Note: the PDK is modified. The flow below ran on IHP SG13G2 with a modified .lib file, in which the cells' delays, pin capacitances and power were randomly rescaled. The results are therefore not those of the original IHP SG13G2. The other PDK files (.lef, .gds, wire RC) are unchanged.

**src/rtl/pipe_fetch_stage.sv**
```systemverilog
// Instruction-fetch stage: PC register, next-PC select, IF/ID register with stall hold.
// Optional FETCH_PERF_CNT_EN macro adds fetch_count/stall_count performance counters.
module pipe_fetch_stage #(
    parameter logic [31:0] RESET_PC   = 32'h0000_0000,
    parameter logic [31:0] NOP_INST   = 32'h0000_0000,
    parameter int          DELAY_SLOT = 1
) (
    input  logic        clock,
    input  logic        resetn,
    input  logic        stall,
    input  logic        redirect_valid,
    input  logic [31:0] redirect_target,
    output logic [31:0] imem_addr,
    input  logic [31:0] imem_inst,
    output logic [31:0] id_pc,
    output logic [31:0] id_pc4,
    output logic [31:0] id_inst,
    output logic        id_valid
`ifdef FETCH_PERF_CNT_EN
    ,
    output logic [31:0] fetch_count,
    output logic [31:0] stall_count
`endif
);

    // state      | meaning
    // RUN        | normal fetch, no redirect outstanding
    // HOLD_REDIR | redirect accepted during a stall, waiting for release
    typedef enum logic [0:0] {
        RUN        = 1'b0,
        HOLD_REDIR = 1'b1
    } state_t;

    state_t      state;
    logic [31:0] pc;
    logic [31:0] pending_target;
    logic [31:0] pc4;
    logic [31:0] target;
    logic        redirecting;
    logic        bubble;

    always_comb begin
        pc4         = pc + 32'd4;
        target      = {redirect_target[31:2], 2'b00};
        redirecting = redirect_valid || (state == HOLD_REDIR);
        bubble      = (DELAY_SLOT == 0) && redirecting;
    end

    assign imem_addr = pc;

    always_ff @(posedge clock) begin
        if (!resetn) begin
            state          <= RUN;
            pc             <= RESET_PC;
            pending_target <= 32'h0000_0000;
            id_pc          <= 32'h0000_0000;
            id_pc4         <= 32'h0000_0000;
            id_inst        <= NOP_INST;
            id_valid       <= 1'b0;
        end else if (stall) begin
            // Hold PC and IF/ID; remember the latest redirect seen while stalled.
            if (redirect_valid) begin
                pending_target <= target;
                state          <= HOLD_REDIR;
            end
        end else begin
            if (redirect_valid)
                pc <= target;
            else if (state == HOLD_REDIR)
                pc <= pending_target;
            else
                pc <= pc4;

            id_pc  <= pc;
            id_pc4 <= pc4;
            if (bubble) begin
                id_inst  <= NOP_INST;
                id_valid <= 1'b0;
            end else begin
                id_inst  <= imem_inst;
                id_valid <= 1'b1;
            end
            state <= RUN;
        end
    end

`ifdef FETCH_PERF_CNT_EN
    always_ff @(posedge clock) begin
        if (!resetn) begin
            fetch_count <= 32'h0000_0000;
            stall_count <= 32'h0000_0000;
        end else begin
            if (!stall && !bubble)
                fetch_count <= fetch_count + 32'd1;
            if (stall)
                stall_count <= stall_count + 32'd1;
        end
    end
`endif

endmodule

```
**config.mk**
```make
export PLATFORM = ihp-sg13g2
export DESIGN_NAME = pipe_fetch_stage
export DESIGN_NICKNAME = d
export VERILOG_FILES = /design/src/rtl/pipe_fetch_stage.sv
export SDC_FILE = /design/constraint.sdc
export NUM_CORES = 1
export LEC_CHECK = 0
export BUFFER_PORTS_ARGS = -buffer_cell sg13g2_buf_4
export CAP_MARGIN = 5
export CORE_MARGIN = 20
export CORE_UTILIZATION = 50
export DETAILED_ROUTE_END_ITERATION = 10
export GPL_ROUTABILITY_DRIVEN = 0
export HOLD_SLACK_MARGIN = 0.03
export LIB_FILES = /design/modified/sg13g2_stdcell_typ_1p20V_25C.lib
export PLACE_DENSITY = 0.79
export SLEW_MARGIN = 20
export SYNTH_ARGS = -nofsm -noshare
export SYNTH_HDL_FRONTEND = slang
export SYNTH_SLANG_ARGS = --single-unit
```
**constraint.sdc**
```tcl
create_clock -name clock -period 1.7 [get_ports clock]
set_input_delay 0.085 -clock clock [delete_from_list [all_inputs] [get_ports clock]]
set_output_delay 0.085 -clock clock [all_outputs]
set_load 0.05 [all_outputs]
```
**ihp-sg13g2_excerpts/config.mk**
```make
# Some lines of ihp-sg13g2/config.mk
# A value set with ?= is a default, which the design's own settings replace.
export DONT_USE_CELLS += \
sg13g2_lgcp_1 \
sg13g2_sighold \
sg13g2_slgcp_1 \
sg13g2_dfrbp_2
export MIN_ROUTING_LAYER    ?= Metal2
export MAX_ROUTING_LAYER    ?= Metal5
```
**ihp-sg13g2_excerpts/tech.lef**
```lef
# Some lines of ihp-sg13g2/lef/sg13g2_tech.lef
LAYER Metal1
  TYPE ROUTING ;
  DIRECTION HORIZONTAL ;
  PITCH 0.42 ;
  WIDTH 0.16 ;
END Metal1
LAYER Metal2
  TYPE ROUTING ;
  DIRECTION VERTICAL ;
  PITCH 0.48 ;
  WIDTH 0.20 ;
END Metal2
LAYER Metal3
  TYPE ROUTING ;
  DIRECTION HORIZONTAL ;
  PITCH 0.42 ;
  WIDTH 0.20 ;
END Metal3
LAYER Metal4
  TYPE ROUTING ;
  DIRECTION VERTICAL ;
  PITCH 0.48 ;
  WIDTH 0.20 ;
END Metal4
LAYER Metal5
  TYPE ROUTING ;
  DIRECTION HORIZONTAL ;
  PITCH 0.42 ;
  WIDTH 0.20 ;
END Metal5
# Some lines of ihp-sg13g2/lef/sg13g2_stdcell.lef
SITE CoreSite
  CLASS CORE ;
  SIZE 0.48 BY 3.78 ;
END CoreSite
```
**ihp-sg13g2_excerpts/setRC.tcl**
```tcl
# Some lines of ihp-sg13g2/setRC.tcl
# kohm/um and pF/um, for estimates until the routed wires are extracted.
set_layer_rc -layer Metal2 -resistance 2.53519E-03 -capacitance 1.69121E-04
set_layer_rc -layer Metal3 -resistance 1.54329E-03 -capacitance 1.82832E-04
set_layer_rc -layer Metal4 -resistance 6.31424E-04 -capacitance 1.66454E-04
set_layer_rc -layer Metal5 -resistance 6.84051E-04 -capacitance 8.57431E-05
set_wire_rc -signal -resistance 2.07259E-03 -capacitance 1.73072E-04
set_wire_rc -clock -resistance 2.48603E-03 -capacitance 1.44812E-04
```
**ihp-sg13g2_excerpts/modified/cells.lib**
```liberty
/* modified .lib: these are not the original PDK's values */
/* An excerpt, not the whole library; the values are the modified ones that the flow read. Cells:
   for some kinds of gate, the type with the most total area after synthesis (run 1). Some cells of
   the worst setup path after layout (run 1) are included. Delay tables are given for some arcs of
   that path, cut to the rows and columns near its slews and loads. Of an arc's conditions, only
   those that set its delay on the path are kept. Further tables are examples, with their first few
   index points only. Other cells, attributes and tables are omitted. */
/* /design/modified/sg13g2_stdcell_typ_1p20V_25C.lib (modified) */
library (sg13g2_stdcell_typ_1p20V_25C) {
  delay_model : table_lookup;
  capacitive_load_unit (1,pf);
  leakage_power_unit : "1pW";
  time_unit : "1ns";
  voltage_unit : "1V";
  nom_voltage : 1.2;
  power_lut_template (POWER_7x7ds1) {
    variable_1 : input_transition_time;
    variable_2 : total_output_net_capacitance;
  }
  lu_table_template (TIMING_DELAY_7x7ds1) {
    variable_1 : input_net_transition;
    variable_2 : total_output_net_capacitance;
  }
  power_lut_template (passive_POWER_7x1ds1) {
    variable_1 : input_transition_time;
  }
  cell (sg13g2_a21oi_1) {
    area : 9.072;
    cell_leakage_power : 175.15;
    pin (Y) {
      direction : "output";
      function : "!((A1*A2)+B1)";
      timing () {
        related_pin : "A1";
        timing_sense : negative_unate;
        timing_type : combinational;
        cell_rise (TIMING_DELAY_7x7ds1) {
          index_1 ("0.0186, 0.0966, 0.174");
          index_2 ("0.001, 0.0234, 0.039");
          values ( \
            "0.0530085, 0.201934, 0.303672", \
            "0.082092, 0.238613, 0.340829", \
            "0.0980124, 0.269451, 0.372968" \
          );
        }
      }
      internal_power () {
        related_pin : "B1";
        rise_power (POWER_7x7ds1) {
          index_1 ("0.0186, 0.0966");
          index_2 ("0.001, 0.0234");
          values ( \
            "0.00224888, 0.00269757", \
            "0.00218927, 0.00244801" \
          );
        }
      }
    }
    pin (A1) {
      direction : "input";
      capacitance : 0.00328517;
    }
    pin (A2) {
      direction : "input";
      capacitance : 0.00332394;
    }
    pin (B1) {
      direction : "input";
      capacitance : 0.00313734;
    }
  }
  cell (sg13g2_and2_1) {
    area : 9.072;
    cell_leakage_power : 202.287;
    pin (X) {
      direction : "output";
      function : "(A*B)";
      timing () {
        related_pin : "A";
        timing_sense : positive_unate;
        timing_type : combinational;
        cell_rise (TIMING_DELAY_7x7ds1) {
          index_1 ("0.0186, 0.0966");
          index_2 ("0.001, 0.0234, 0.039");
          values ( \
            "0.116021, 0.236394, 0.312874", \
            "0.172353, 0.294429, 0.370776" \
          );
        }
      }
    }
    pin (A) {
      direction : "input";
      capacitance : 0.00249171;
    }
    pin (B) {
      direction : "input";
      capacitance : 0.0024854;
    }
  }
  cell (sg13g2_buf_1) {
    area : 7.2576;
    cell_leakage_power : 148.928;
    pin (X) {
      direction : "output";
      function : "A";
    }
    pin (A) {
      direction : "input";
      capacitance : 0.00167491;
    }
  }
  cell (sg13g2_buf_2) {
    area : 9.072;
    pin (X) {
      direction : "output";
      function : "A";
      timing () {
        related_pin : "A";
        timing_sense : positive_unate;
        timing_type : combinational;
        cell_rise (TIMING_DELAY_7x7ds1) {
          index_1 ("0.0966, 0.174, 0.3294");
          index_2 ("0.001, 0.0468");
          values ( \
            "0.147743, 0.260262", \
            "0.186018, 0.300878", \
            "0.241411, 0.362953" \
          );
        }
      }
    }
    pin (A) {
      direction : "input";
      capacitance : 0.00193825;
    }
  }
  cell (sg13g2_dfrbpq_1) {
    area : 48.9888;
    cell_leakage_power : 658.566;
    pin (Q) {
      direction : "output";
      function : "IQ";
    }
    pin (CLK) {
      direction : "input";
      capacitance : 0.00240962;
      internal_power () {
        rise_power (passive_POWER_7x1ds1) {
          index_1 ("0.0186, 0.0966, 0.174");
          values ( \
            "0.00839557, 0.00810198, 0.00812204" \
          );
        }
      }
    }
    pin (D) {
      direction : "input";
      capacitance : 0.00123507;
    }
    pin (RESET_B) {
      direction : "input";
      capacitance : 0.00442539;
    }
    ff (IQ,IQN) {
      clear : "RESET_B'";
      clocked_on : "CLK";
      next_state : "D";
    }
  }
  cell (sg13g2_dfrbpq_2) {
    area : 50.8032;
    pin (Q) {
      direction : "output";
      function : "IQ";
      timing () {
        related_pin : "CLK";
        timing_sense : non_unate;
        timing_type : rising_edge;
        cell_rise (TIMING_DELAY_7x7ds1) {
          index_1 ("0.0186, 0.0966");
          index_2 ("0.001, 0.0468");
          values ( \
            "0.174178, 0.248815", \
            "0.213229, 0.287856" \
          );
        }
      }
    }
    pin (CLK) {
      direction : "input";
      capacitance : 0.00241778;
    }
    pin (D) {
      direction : "input";
      capacitance : 0.00123825;
    }
    pin (RESET_B) {
      direction : "input";
      capacitance : 0.00446373;
    }
    ff (IQ,IQN) {
      clear : "RESET_B'";
      clocked_on : "CLK";
      next_state : "D";
    }
  }
  cell (sg13g2_inv_1) {
    area : 5.4432;
    cell_leakage_power : 100.175;
    pin (Y) {
      direction : "output";
      function : "!(A)";
      timing () {
        related_pin : "A";
        timing_sense : negative_unate;
        timing_type : combinational;
        cell_rise (TIMING_DELAY_7x7ds1) {
          index_1 ("0.0186, 0.0966");
          index_2 ("0.001, 0.0234, 0.039");
          values ( \
            "0.0217986, 0.0899907, 0.135825", \
            "0.0422234, 0.135022, 0.182683" \
          );
        }
      }
    }
    pin (A) {
      direction : "input";
      capacitance : 0.00278143;
    }
  }
  cell (sg13g2_mux2_1) {
    area : 18.144;
    cell_leakage_power : 280.826;
    pin (X) {
      direction : "output";
      function : "(!S*A0)+(S*A1)";
      timing () {
        related_pin : "S";
        timing_sense : positive_unate;
        timing_type : combinational;
        when : "(!A0 * A1)";
        cell_fall (TIMING_DELAY_7x7ds1) {
          index_1 ("0.174, 0.3294");
          index_2 ("0.001, 0.0234");
          values ( \
            "0.284418, 0.403795", \
            "0.344125, 0.469487" \
          );
        }
      }
    }
    pin (A0) {
      direction : "input";
      capacitance : 0.00272494;
    }
    pin (A1) {
      direction : "input";
      capacitance : 0.00282692;
    }
    pin (S) {
      direction : "input";
      capacitance : 0.0049493;
    }
  }
  cell (sg13g2_nand2_1) {
    area : 7.2576;
    cell_leakage_power : 200.677;
    pin (Y) {
      direction : "output";
      function : "!(A*B)";
      internal_power () {
        related_pin : "B";
        rise_power (POWER_7x7ds1) {
          index_1 ("0.0186, 0.0966, 0.174");
          index_2 ("0.001, 0.0234");
          values ( \
            "0.00220587, 0.00237271", \
            "0.00203336, 0.00221878", \
            "0.00216492, 0.00214904" \
          );
        }
      }
    }
    pin (A) {
      direction : "input";
      capacitance : 0.00207787;
    }
    pin (B) {
      direction : "input";
      capacitance : 0.00214425;
    }
  }
  cell (sg13g2_nand4_1) {
    area : 10.8864;
    pin (Y) {
      direction : "output";
      function : "!(A*B*C*D)";
      timing () {
        related_pin : "A";
        timing_sense : negative_unate;
        timing_type : combinational;
        cell_fall (TIMING_DELAY_7x7ds1) {
          index_1 ("0.0186, 0.0966");
          index_2 ("0.001, 0.0234, 0.039");
          values ( \
            "0.058285, 0.240934, 0.365889", \
            "0.0849495, 0.274891, 0.400314" \
          );
        }
      }
    }
    pin (A) {
      direction : "input";
      capacitance : 0.00206714;
    }
    pin (B) {
      direction : "input";
      capacitance : 0.00216744;
    }
    pin (C) {
      direction : "input";
      capacitance : 0.00218093;
    }
    pin (D) {
      direction : "input";
      capacitance : 0.00215952;
    }
  }
  cell (sg13g2_nor2_1) {
    area : 7.2576;
    cell_leakage_power : 155.896;
    pin (Y) {
      direction : "output";
      function : "!(A+B)";
    }
    pin (A) {
      direction : "input";
      capacitance : 0.00252376;
    }
    pin (B) {
      direction : "input";
      capacitance : 0.00242282;
    }
  }
  cell (sg13g2_nor2_2) {
    area : 10.8864;
    pin (Y) {
      direction : "output";
      function : "!(A+B)";
      timing () {
        related_pin : "B";
        timing_sense : negative_unate;
        timing_type : combinational;
        cell_rise (TIMING_DELAY_7x7ds1) {
          index_1 ("0.0186, 0.0966, 0.174");
          index_2 ("0.001, 0.0234, 0.039");
          values ( \
            "0.0434853, 0.139044, 0.202965", \
            "0.0722189, 0.186539, 0.251895", \
            "0.0870044, 0.226258, 0.297395" \
          );
        }
      }
    }
    pin (A) {
      direction : "input";
      capacitance : 0.00481676;
    }
    pin (B) {
      direction : "input";
      capacitance : 0.00465159;
    }
  }
  cell (sg13g2_nor4_2) {
    area : 21.7728;
    pin (Y) {
      direction : "output";
      function : "!(A+B+C+D)";
      timing () {
        related_pin : "C";
        timing_sense : negative_unate;
        timing_type : combinational;
        cell_rise (TIMING_DELAY_7x7ds1) {
          index_1 ("0.174, 0.3294, 0.6408");
          index_2 ("0.001, 0.0468");
          values ( \
            "0.183512, 0.583684", \
            "0.21547, 0.652583", \
            "0.257795, 0.7773" \
          );
        }
      }
    }
    pin (A) {
      direction : "input";
      capacitance : 0.00477987;
    }
    pin (B) {
      direction : "input";
      capacitance : 0.00474524;
    }
    pin (C) {
      direction : "input";
      capacitance : 0.00470781;
    }
    pin (D) {
      direction : "input";
      capacitance : 0.0045932;
    }
  }
  cell (sg13g2_o21ai_1) {
    area : 9.072;
    cell_leakage_power : 178.562;
    pin (Y) {
      direction : "output";
      function : "!((A1+A2)*B1)";
      timing () {
        related_pin : "A1";
        timing_sense : negative_unate;
        timing_type : combinational;
        cell_rise (TIMING_DELAY_7x7ds1) {
          index_1 ("0.0186, 0.0966");
          index_2 ("0.001, 0.0234, 0.039");
          values ( \
            "0.0815466, 0.272825, 0.4038", \
            "0.116325, 0.312359, 0.44368" \
          );
        }
      }
    }
    pin (A1) {
      direction : "input";
      capacitance : 0.00259609;
    }
    pin (A2) {
      direction : "input";
      capacitance : 0.00257226;
    }
    pin (B1) {
      direction : "input";
      capacitance : 0.00247142;
    }
  }
  cell (sg13g2_or2_1) {
    area : 9.072;
    cell_leakage_power : 276.897;
    pin (X) {
      direction : "output";
      function : "(A+B)";
      timing () {
        related_pin : "A";
        timing_sense : positive_unate;
        timing_type : combinational;
        cell_rise (TIMING_DELAY_7x7ds1) {
          index_1 ("0.0186, 0.0966, 0.174");
          index_2 ("0.001, 0.0234, 0.039");
          values ( \
            "0.0822954, 0.178618, 0.24203", \
            "0.136554, 0.233641, 0.29713", \
            "0.171546, 0.269901, 0.333331" \
          );
        }
      }
    }
    pin (A) {
      direction : "input";
      capacitance : 0.00199969;
    }
    pin (B) {
      direction : "input";
      capacitance : 0.00186067;
    }
  }
  cell (sg13g2_tiehi) {
    area : 7.2576;
    cell_leakage_power : 130.068;
    pin (L_HI) {
      direction : "output";
      function : "1";
    }
  }
  cell (sg13g2_xnor2_1) {
    area : 14.5152;
    cell_leakage_power : 414.854;
    pin (Y) {
      direction : "output";
      function : "!(A^B)";
      timing () {
        related_pin : "A";
        timing_sense : non_unate;
        timing_type : combinational;
        cell_rise (TIMING_DELAY_7x7ds1) {
          index_1 ("0.0186, 0.0966, 0.174");
          index_2 ("0.001, 0.0234, 0.039");
          values ( \
            "0.097913, 0.335547, 0.497425", \
            "0.147488, 0.393449, 0.555982", \
            "0.178285, 0.443461, 0.607397" \
          );
        }
      }
    }
    pin (A) {
      direction : "input";
      capacitance : 0.0047223;
    }
    pin (B) {
      direction : "input";
      capacitance : 0.00427418;
    }
  }
}
```
The following results are with the modified .lib, not the original.
-- Cells and area after synthesis (run 1), for the excerpt's cell types
- cells by type (cell type ; number ; total area (µm²)):
    dfrbpq_1 ; 154 ; 7544.3
    nand2_1 ; 168 ; 1219.3
    a21oi_1 ; 133 ; 1206.6
    buf_1 ; 76 ; 551.6
    o21ai_1 ; 50 ; 453.6
    nand4_1 ; 31 ; 337.5
    nor2_1 ; 42 ; 304.8
    mux2_1 ; 12 ; 217.7
    xnor2_1 ; 11 ; 159.7
    and2_1 ; 16 ; 145.2
    inv_1 ; 20 ; 108.9
    or2_1 ; 9 ; 81.6
    buf_2 ; 6 ; 54.4
    nor4_2 ; 1 ; 21.8
    nor2_2 ; 1 ; 10.9
    tiehi ; 1 ; 7.3
    other types (18) ; 178 ; 2256.4
    all cells ; 909 ; 14681.4

-- Slew, load and delay along the final worst setup path (run 1)
Loads are pin plus wire capacitance. Wire resistance can move a delay away from a plain table lookup.
- kind: register -> register
- clock arrival at the launching flip-flop: 0.5682 ns
- arc by arc (cell type ; arc ; edges ; input wire delay (ns) ; input slew (ns) ; fanout ; load capacitance (pF) ; arc delay (ns) ; arrival at the output (ns)):
    dfrbpq_2 ; CLK to Q ; rise to rise ; 0.0000 ; 0.0426 ; 2 ; 0.0056 ; 0.1936 ; 0.7617
    nand4_1 ; D to Y ; rise to fall ; 0.0000 ; 0.0282 ; 2 ; 0.0145 ; 0.1975 ; 0.9592
    nor4_2 ; C to Y ; fall to rise ; 0.0003 ; 0.1909 ; 2 ; 0.0116 ; 0.2809 ; 1.2404
    buf_2 ; A to X ; rise to rise ; 0.0002 ; 0.2404 ; 5 ; 0.0203 ; 0.2592 ; 1.4997
    nand4_1 ; A to Y ; rise to fall ; 0.0003 ; 0.0915 ; 4 ; 0.0242 ; 0.2789 ; 1.7790
    mux2_1 ; S to X ; fall to fall ; 0.0006 ; 0.2981 ; 1 ; 0.0064 ; 0.3620 ; 2.1416
    nor2_2 ; B to Y ; fall to rise ; 0.0001 ; 0.0816 ; 1 ; 0.0036 ; 0.0794 ; 2.2210
- arrival time: 2.2210 ns
- data required time: 2.1375 ns
- setup slack: -0.0835 ns

The following results are with the modified .lib, not the original.
==> out/metrics.csv, run 1 <==
metric,value,unit
initial core utilization,51.7,%
Root Driver,buf_8,
Die Ht,211,um
cell with the largest stage delay on the worst path,mux2_1,
P per Cell Area,409,nW/um^2
Yosys warning count,1,
"Distinct cells, synth",34,
Pwr Total,8770,uW
CP most frequent cell,nand4_1,
#FFs+latches synth,154,
Setup-failing EPs final,8,
share of layout cells above drive strength 1,20.1,%
Crit path arrival time,2.22,ns
Clock transition at path regs,0.04,ns
Int Pwr,6950,uW
Final min period,1.78,ns
DR vias/cell,5.50,
max frequency,561,MHz
Slew headroom,86.4,%
Bufs and invs on worst path,1,
unrepaired setup endpoints after global routing,yes,
largest net degree at the start of global routing,17,
Worst Setup Path Type,flip-flop to flip-flop,
Comb power frac,12.7,%
Syn Area/Cell,16.2,um^2
CTS HTree Levels,5,
num rows,44,
failing checks,"fanout limit, setup timing",
IO Pins,197,
Layout Skew,0.00854,ns
Die Wd,211,um
ant diodes,0,
Final Cycle Share,105,%
WL/cell,25.3,um
sequential area share after synthesis,51.4,%
Critical Path Max Stage Delay,0.36,ns
drt initial violations,446,
die area,44700,um^2
Clock Power Share,42.4,%
Mapped Cells,909,
crit-path cells,"nand4_1, nor4_2, buf_2, nand4_1, mux2_1, nor2_2",
VDD IR-drop max,17000,uV
min setup slack post-route,-0.0835,ns
switching pwr,1820,uW
DPL Wire Length,27800,um
ys flop type,dfrbpq_1,
Sink Count,154,
max-fanout violation count,1,
Area Overhead vs Synth,46.0,%
first-pass GRT wire length,55600,um
crit path max fanout,5,
# DRC,0,
clock latency on the worst-skew pair,0.57,ns
worst hold path type,input pin to flip-flop,
Core ar.,28400,um^2
sw frac,20.8,%
CTS tree,built,
port bufs,188,
via count,7986,
finished layout cell area,21400,um^2
total global-route track usage,10.8,%
n_taps,0,
fin util,75.4,%
WL final,36800,um
status,"complete, but fails checks",
number of global-route vias before repair,8068,
Fill cells,1225,
CTS Buffer Depth,3,
"Cell Area, Synth",14700,um^2
crit path launch type,flip-flop,
fin. max-slew vios,0,
"Req. time, crit path",2.14,ns
# nets final,1512,
final hold viol count,0,
dpl ws,-0.0647,ns
TritonCTS Buffers,49,
critical path's top delay family,simple AND/OR/NAND/NOR gates,
Leak,1.14,uW
DP Area,18600,um^2
first-pass iteration count of the detailed router,4,
aggregate global routing overflow,0,
maxcap violations,0,
initial antenna violation count,0,
register share of total power,44.9,%
crit path capture type,flip-flop,
Least-Margin Pin Slew,0.342,ns
DRT antenna net count,0,
timing repair:
item | CTS | global route
setup buffers | 2 | 6
gates resized for setup | 3 | 12
hold endpoints to repair | 93 | 0
gates cloned | 0 | 0
hold buffers | 71 | 0
setup endpoints to repair | 13 | 23
pin swaps | 2 | 10
worst register-to-register path, stage by stage (launching register included):
cell and delay, ns:
dfrbpq_2 0.19, nand4_1 0.20, nor4_2 0.28, buf_2 0.26, nand4_1 0.28, mux2_1 0.36
nor2_2 0.08
Yosys cell counts (all sizes together) (10+ instances only):
cell type	n	area (um^2)
a21oi	133	1210
a22oi	20	217
and2	16	145
buf	109	1260
dfrbpq	154	7540
inv	20	109
mux2	12	218
nand2	168	1220
nand3	56	508
nand4	31	337
nor2	43	316
nor2b	13	118
nor3	10	90.7
o21ai	50	454
xnor2	11	160
xor2	10	145
final timing paths:
check                      from         end  slack [ns]  cells after the start
setup / recovery  imem_addr[13]  id_pc4[30]       -0.08                      6
hold / removal            stall   id_pc[28]        0.09                      5
setup reg to reg  imem_addr[13]  id_pc4[30]       -0.08                      6
hold reg to reg        id_pc[5]    id_pc[5]        0.32                      2
state kept, by name (all words and copies together), names as in the netlist:
| signal | flops |
|---|---|
| id_pc4 | 30 |
| id_pc | 30 |
| id_inst | 32 |
| imem_addr | 30 |
| id_valid | 1 |
| state | 1 |
| pending_target | 30 |
power groups by stage:
stage | Sequential (uW) | Combinational [uW] | Clock, uW
floorplan | 4210 | 425 | 0
global placement | 3980 | 980 | 0
detailed placement | 3980 | 993 | 0
CTS | 3940 | 1090 | 3720
global route | 3950 | 1200 | 3890
finish | 3940 | 1110 | 3720
metal layers:
metal   wire length (um)  up-vias  GRT usage, %
Metal1                 -     4132             -
Metal2             19600     3657          27.6
Metal5                 0        -             0
Metal3             16000      197          16.5
Metal4              1190        0         0.228
cell families after synthesis:
| family | Yosys count | share of synthesized area (%) |
|---|---|---|
| other | 2 | 0.0989 |
| XOR/XNOR | 21 | 2.08 |
| buffers and inverters | 129 | 9.34 |
| flip-flops | 154 | 51.4 |
| multiplexers | 12 | 1.48 |
| AO/OA/AOI/OAI | 217 | 14.1 |
| AND/OR/NAND/NOR | 374 | 21.5 |
cell usage in the layout, fill, tap and decap left out, types with 24 or more instances in the layout:
cell           instances
buf_2                 24
dfrbpq_1             138
nand3_1               56
tiehi                154
a21oi_1              133
buf_4                188
buf_1                154
nor2_1                40
o21ai_1               50
nand2_1              168
inv_1                 26
buf_8                 34
dlygate4sd3_1         71
nand4_1               31
metrics by stage:
stage / std cells / setup TNS [ns] / hold WS (ns)
finish: 1451 / -0.330 / 0.0866
global route: 1451 / -1.43 / 0.109
CTS: 1445 / -0.0495 / 0.0488
detailed placement: 1314 / -0.271 / 0.306
global placement: 1314 / -0.179 / 0.299
floorplan: 1067 / -1.07 / 0.208
area by class of cell:
cell class,count,area [um^2],share of cell area (%)
sequential,154,7570,35.3
multi-input combinational,624,5820,27.1
timing repair buffer,435,5230,24.4
clock buffer,52,1530,7.12
tie,160,1160,5.42
inverter,20,109,0.508
clock inverter,6,32.7,0.152
(Power assumes the default switching activity.)
==> inputs of run 2 (changes only) <==
--- a/config.mk
+++ b/config.mk
@@ -14,6 +14,7 @@
 export HOLD_SLACK_MARGIN = 0.03
 export LIB_FILES = /design/modified/sg13g2_stdcell_typ_1p20V_25C.lib
 export PLACE_DENSITY = 0.79
+export SETUP_SLACK_MARGIN = 0.15
 export SLEW_MARGIN = 20
 export SYNTH_ARGS = -nofsm -noshare
 export SYNTH_HDL_FRONTEND = slang
The following results are with the modified .lib, not the original.
==> out/metrics.csv, run 2 (synthesis results as in run 1) <==
metric,value,unit
max frequency,587,MHz
TritonCTS Buffers,49,
clock latency on the worst-skew pair,0.57,ns
WHS,0.0720,ns
fin. max-slew vios,0,
"most common cell after layout, fill and taps aside",buf_4,
fin util,75.9,%
Crit path arrival time,2.14,ns
crit-path cells,"nand4_1, nor4_2, buf_8, buf_8, nand4_1, mux2_1, nor2_2",
Final Cycle Share,100,%
initial core utilization,51.7,%
worst hold path type,input pin to flip-flop,
maxcap violations,0,
GR Util Metal4,0.336,%
total global-route track usage,11.2,%
status,"complete, but fails checks",
aggregate global routing overflow,0,
die area,44700,um^2
largest net degree at the start of global routing,17,
P per Cell Area,407,nW/um^2
crit path capture type,flip-flop,
Worst Setup Path Type,flip-flop to flip-flop,
final hold viol count,0,
Slew headroom,87.0,%
# nets final,1503,
DRT antenna net count,0,
finished layout cell area,21600,um^2
via count,8034,
port bufs,188,
dpl ws,-0.117,ns
unrepaired setup endpoints after global routing,yes,
Die Wd,211,um
first-pass iteration count of the detailed router,7,
num rows,44,
n_taps,0,
"Req. time, crit path",2.14,ns
number of global-route vias before repair,8158,
Root Driver,buf_8,
initial antenna violation count,0,
Least-Margin Pin Slew,0.326,ns
Die Ht,211,um
"Most flops, register",id_inst,
ant diodes,0,
FF+latch area,7580,um^2
Core ar.,28400,um^2
crit path max fanout,6,
Final min period,1.70,ns
first-pass GRT wire length,57600,um
# DRC,0,
Fill cells,1195,
max-fanout violation count,1,
R2R setup slack,-0.003,ns
Critical Path Max Stage Delay,0.33,ns
CTS Buffer Depth,3,
VDD IR-drop max,7090,uV
Layout Skew,0.00535,ns
min setup slack post-route,-0.00271,ns
Setup-failing EPs final,2,
cell with the largest stage delay on the worst path,mux2_1,
crit path launch type,flip-flop,
CTS tree,built,
DR vias/cell,5.57,
Metal2 GRT Util,28.2,%
Area Overhead vs Synth,46.9,%
area of the multi-input gates,5850,um^2
most frequent cells in the layout,"buf_4 (184), nand2_1 (166), tiehi (154)",
drt initial violations,492,
IO Pins,197,
Metal3 Usage GRT,17.4,%
Sink Count,154,
CTS HTree Levels,5,
WL/cell,26.3,um
DP Area,18500,um^2
max FFs per register,32,
share of layout cells above drive strength 1,21.5,%
Clock transition at path regs,0.04,ns
Leak,1.13,uW
Pwr Total,8780,uW
busiest grt layer,Metal2,
WL final,37900,um
DPL Wire Length,28300,um
failing checks,"fanout limit, setup timing",
-- run 2: cell count changes in the layout (fill, tap and decap cells not counted), moves of 2 or more --
cell / before / now
dfrbpq_2: 16 / 19
nand2_2: 0 / 2
dfrbpq_1: 138 / 135
buf_8: 34 / 44
buf_2: 24 / 28
nor4_1: 3 / 1
buf_4: 188 / 184
nand2_1: 168 / 166
and2_2: 0 / 4
nor4_2: 4 / 6
and2_1: 16 / 12
buf_1: 154 / 135
-- run 2: through the flow --
step	cells	setup TNS, ns
2_1_floorplan	1067	-1.06
3_3_place_gp	1301	-0.0728
3_5_place_dp	1301	-0.400
4_1_cts	1440	0
5_1_grt	1443	-0.537
6_report	1443	-0.00359
-- run 2: metal layers --
layer,part of all wire (%),routed length (um),up-vias
Metal5,0,0,-
Metal1,-,-,4133
Metal4,3.8,1430,0
Metal3,43,16500,237
Metal2,53,20100,3664
-- run 2: power by group --
part / total [uW] / internal (uW) / switching (uW)
Clock: 3720 / 2630 / 1090
Sequential: 3940 / 3880 / 61.7
Combinational: 1120 / 448 / 671
Total: 8780 / 6960 / 1820
-- run 2: worst paths after layout --
check | from | endpoint | cells after the start
max | imem_addr[13] | id_pc4[29] | 7
min | redirect_valid | imem_addr[29] | 5
max reg2reg | imem_addr[13] | id_pc4[29] | 7
min reg2reg | pending_target[17] | pending_target[17] | 2
-- run 2: timing repair --
item,4_1_cts,5_1_grt
resized for setup,17,26
setup endpoints to repair,44,61
hold buffers,72,0
hold endpoints to repair,96,0
pin swaps,15,9
setup buffers,8,3
-- run 2: area by class of cell --
class | instances | share of cell area, %
repair buffers | 426 | 24.6
multi-input cells | 624 | 27.1
flip-flops and latches | 154 | 35.1
tie cells | 160 | 5.38
inverters | 20 | 0.505
clock inverters | 6 | 0.151
clock buffers | 53 | 7.11
-- run 2: worst max-delay path, delay by kind of cell, from the launching register on --
| kind | cells | cell delay [ns] |
|---|---|---|
| multiplexers | 1 | 0.33 |
| AND/OR/NAND/NOR | 4 | 0.69 |
| buffers and inverters | 2 | 0.36 |
| flip-flops | 1 | 0.19 |
==> inputs of run 3 (changes only) <==
--- a/config.mk
+++ b/config.mk
@@ -14,6 +14,7 @@
 export HOLD_SLACK_MARGIN = 0.03
 export LIB_FILES = /design/modified/sg13g2_stdcell_typ_1p20V_25C.lib
 export PLACE_DENSITY = 0.79
+export REMOVE_ABC_BUFFERS = 1
 export SETUP_SLACK_MARGIN = 0.15
 export SLEW_MARGIN = 20
 export SYNTH_ARGS = -nofsm -noshare
The following results are with the modified .lib, not the original.
==> out/metrics.csv, run 3 (synthesis results as in run 1) <==
metric,value,unit
cells on worst reg2reg path,7,
Die Ht,211,um
crit path capture type,flip-flop,
maxcap violations,0,
Die Wd,211,um
"Req. time, crit path",2.14,ns
worst hold path type,input pin to flip-flop,
# nets final,1523,
Worst Setup Path Type,flip-flop to flip-flop,
Core ar.,28400,um^2
ant diodes,0,
Clock transition at path regs,0.04,ns
DPL Wire Length,26700,um
register share of total power,45.0,%
first-pass iteration count of the detailed router,5,
R2R setup slack,-0.09,ns
number of global-route vias before repair,8090,
Sink Count,154,
max frequency,558,MHz
Root Driver,buf_8,
Slew headroom,85.3,%
Final min period,1.79,ns
P per Cell Area,403,nW/um^2
DRT antenna net count,0,
first-pass GRT wire length,56500,um
status,"complete, but fails checks",
initial core utilization,51.7,%
die area,44700,um^2
crit path max fanout,5,
"most common cell after layout, fill and taps aside",buf_4,
Least-Margin Pin Slew,0.368,ns
aggregate global routing overflow,0,
total global-route track usage,10.8,%
Int Pwr,6930,uW
Final Cycle Share,105,%
crit path launch type,flip-flop,
CTS Buffer Depth,3,
Comb power frac,12.7,%
switching pwr,1820,uW
VDD IR-drop max,7970,uV
n_taps,0,
Placed Cells,1308,
CTS tree,built,
most frequent cells in the layout,"buf_4 (187), nand2_1 (163), tiehi (154)",
via count,8021,
fin. max-slew vios,0,
largest net degree at the start of global routing,17,
WL/cell,25.5,um
DR vias/cell,5.50,
clock latency on the worst-skew pair,0.56,ns
TritonCTS Buffers,49,
IO Pins,197,
Critical Path Max Stage Delay,0.35,ns
max FFs per register,32,
share of layout cells above drive strength 1,21.0,%
final hold viol count,0,
initial antenna violation count,0,
Area Overhead vs Synth,48.1,%
"Most flops, register",id_inst,
min setup slack post-route,-0.0919,ns
port bufs,188,
cell with the largest stage delay on the worst path,nor4_2,
Crit path arrival time,2.23,ns
final setup TNS,-0.715,ns
fin cells,1459,
Leak,1.12,uW
Cells on Worst Hold Path,4,
unrepaired setup endpoints after global routing,yes,
# DRC,0,
WHS,0.0790,ns
Clock Power Share,42.3,%
Setup-failing EPs final,17,
WL final,37200,um
crit-path cells,"nand4_1, nor4_2, buf_2, nand4_1, buf_2, mux2_1, o21ai_1",
sw frac,20.8,%
max-fanout violation count,1,
Layout Skew,0.0104,ns
CTS HTree Levels,5,
drt initial violations,424,
failing checks,"fanout limit, setup timing",
num rows,44,
-- run 3: cell types whose count changed in the layout (fill, tap and decap cells not counted), moves of 3 or more --
cell,delta
dfrbpq_1,+16
nor4_2,-3
nand2_1,-3
nor2_1,-6
dfrbpq_2,-16
buf_8,-3
a21oi_2,+5
buf_1,+11
nor4_1,+3
a21oi_1,-5
buf_4,+3
nand2_2,+3
nor2_2,+6
-- run 3: per-stage QoR --
step / worst slack (ns) / total power [uW] / utilization [%] / area [um^2]
finish: -0.0919 / 8760 / 76.5 / 21700
global route: -0.238 / 9050 / 76.5 / 21700
CTS: -0.00999 / 8740 / 75.2 / 21400
detailed placement: -0.0998 / 4960 / 65.1 / 18500
global placement: -0.0360 / 4940 / 65.1 / 18500
floorplan: -0.421 / 4500 / - / 14600
-- run 3: worst paths after layout --
check	startpoint	end
setup reg to reg	imem_addr[11]	imem_addr[31]
hold / removal	redirect_valid	pending_target[25]
setup / recovery	imem_addr[11]	imem_addr[31]
hold reg to reg	id_inst[24]	id_inst[24]
-- run 3: worst max-delay path, delay by kind of cell, from the launching register on --
kind / cells / cell delay (ns)
multiplexers: 1 / 0.26
buffers and inverters: 2 / 0.47
flip-flops: 1 / 0.19
AND/OR/NAND/NOR: 3 / 0.69
AO/OA/AOI/OAI: 1 / 0.06
-- run 3: layer usage --
layer	wire length, um	part of all wire [%]	GRT usage [%]	vias up
Metal5	79	0.21	0	-
Metal4	1070	2.9	0.178	5
Metal3	16000	43	16.9	212
Metal2	20000	54	27.4	3651
Metal1	-	-	-	4153
-- run 3: repair_timing --
action / CTS / global route
resized for setup: 12 / 48
hold endpoints to repair: 103 / 0
endpoints found under the setup margin: 40 / 73
hold buffers: 73 / 0
pin swaps: 33 / 33
setup buffers: 10 / 13
-- run 3: area by class of cell --
class / count / area, um^2
Clock buffer: 49 / 1500
Clock inverter: 6 / 32.7
Fill cell: 1175 / 6680
Inverter: 20 / 109
Multi-Input combinational cell: 624 / 5870
Sequential cell: 154 / 7550
Tie cell: 160 / 1160
Timing Repair Buffer: 446 / 5520
-- run 3: power groups by stage --
| stage | clock [uW] | combinational, uW | sequential [uW] |
|---|---|---|---|
| floorplan | 0 | 283 | 4220 |
| global placement | 0 | 962 | 3980 |
| detailed placement | 0 | 974 | 3980 |
| CTS | 3730 | 1080 | 3940 |
| global route | 3900 | 1200 | 3950 |
| finish | 3700 | 1120 | 3940 |
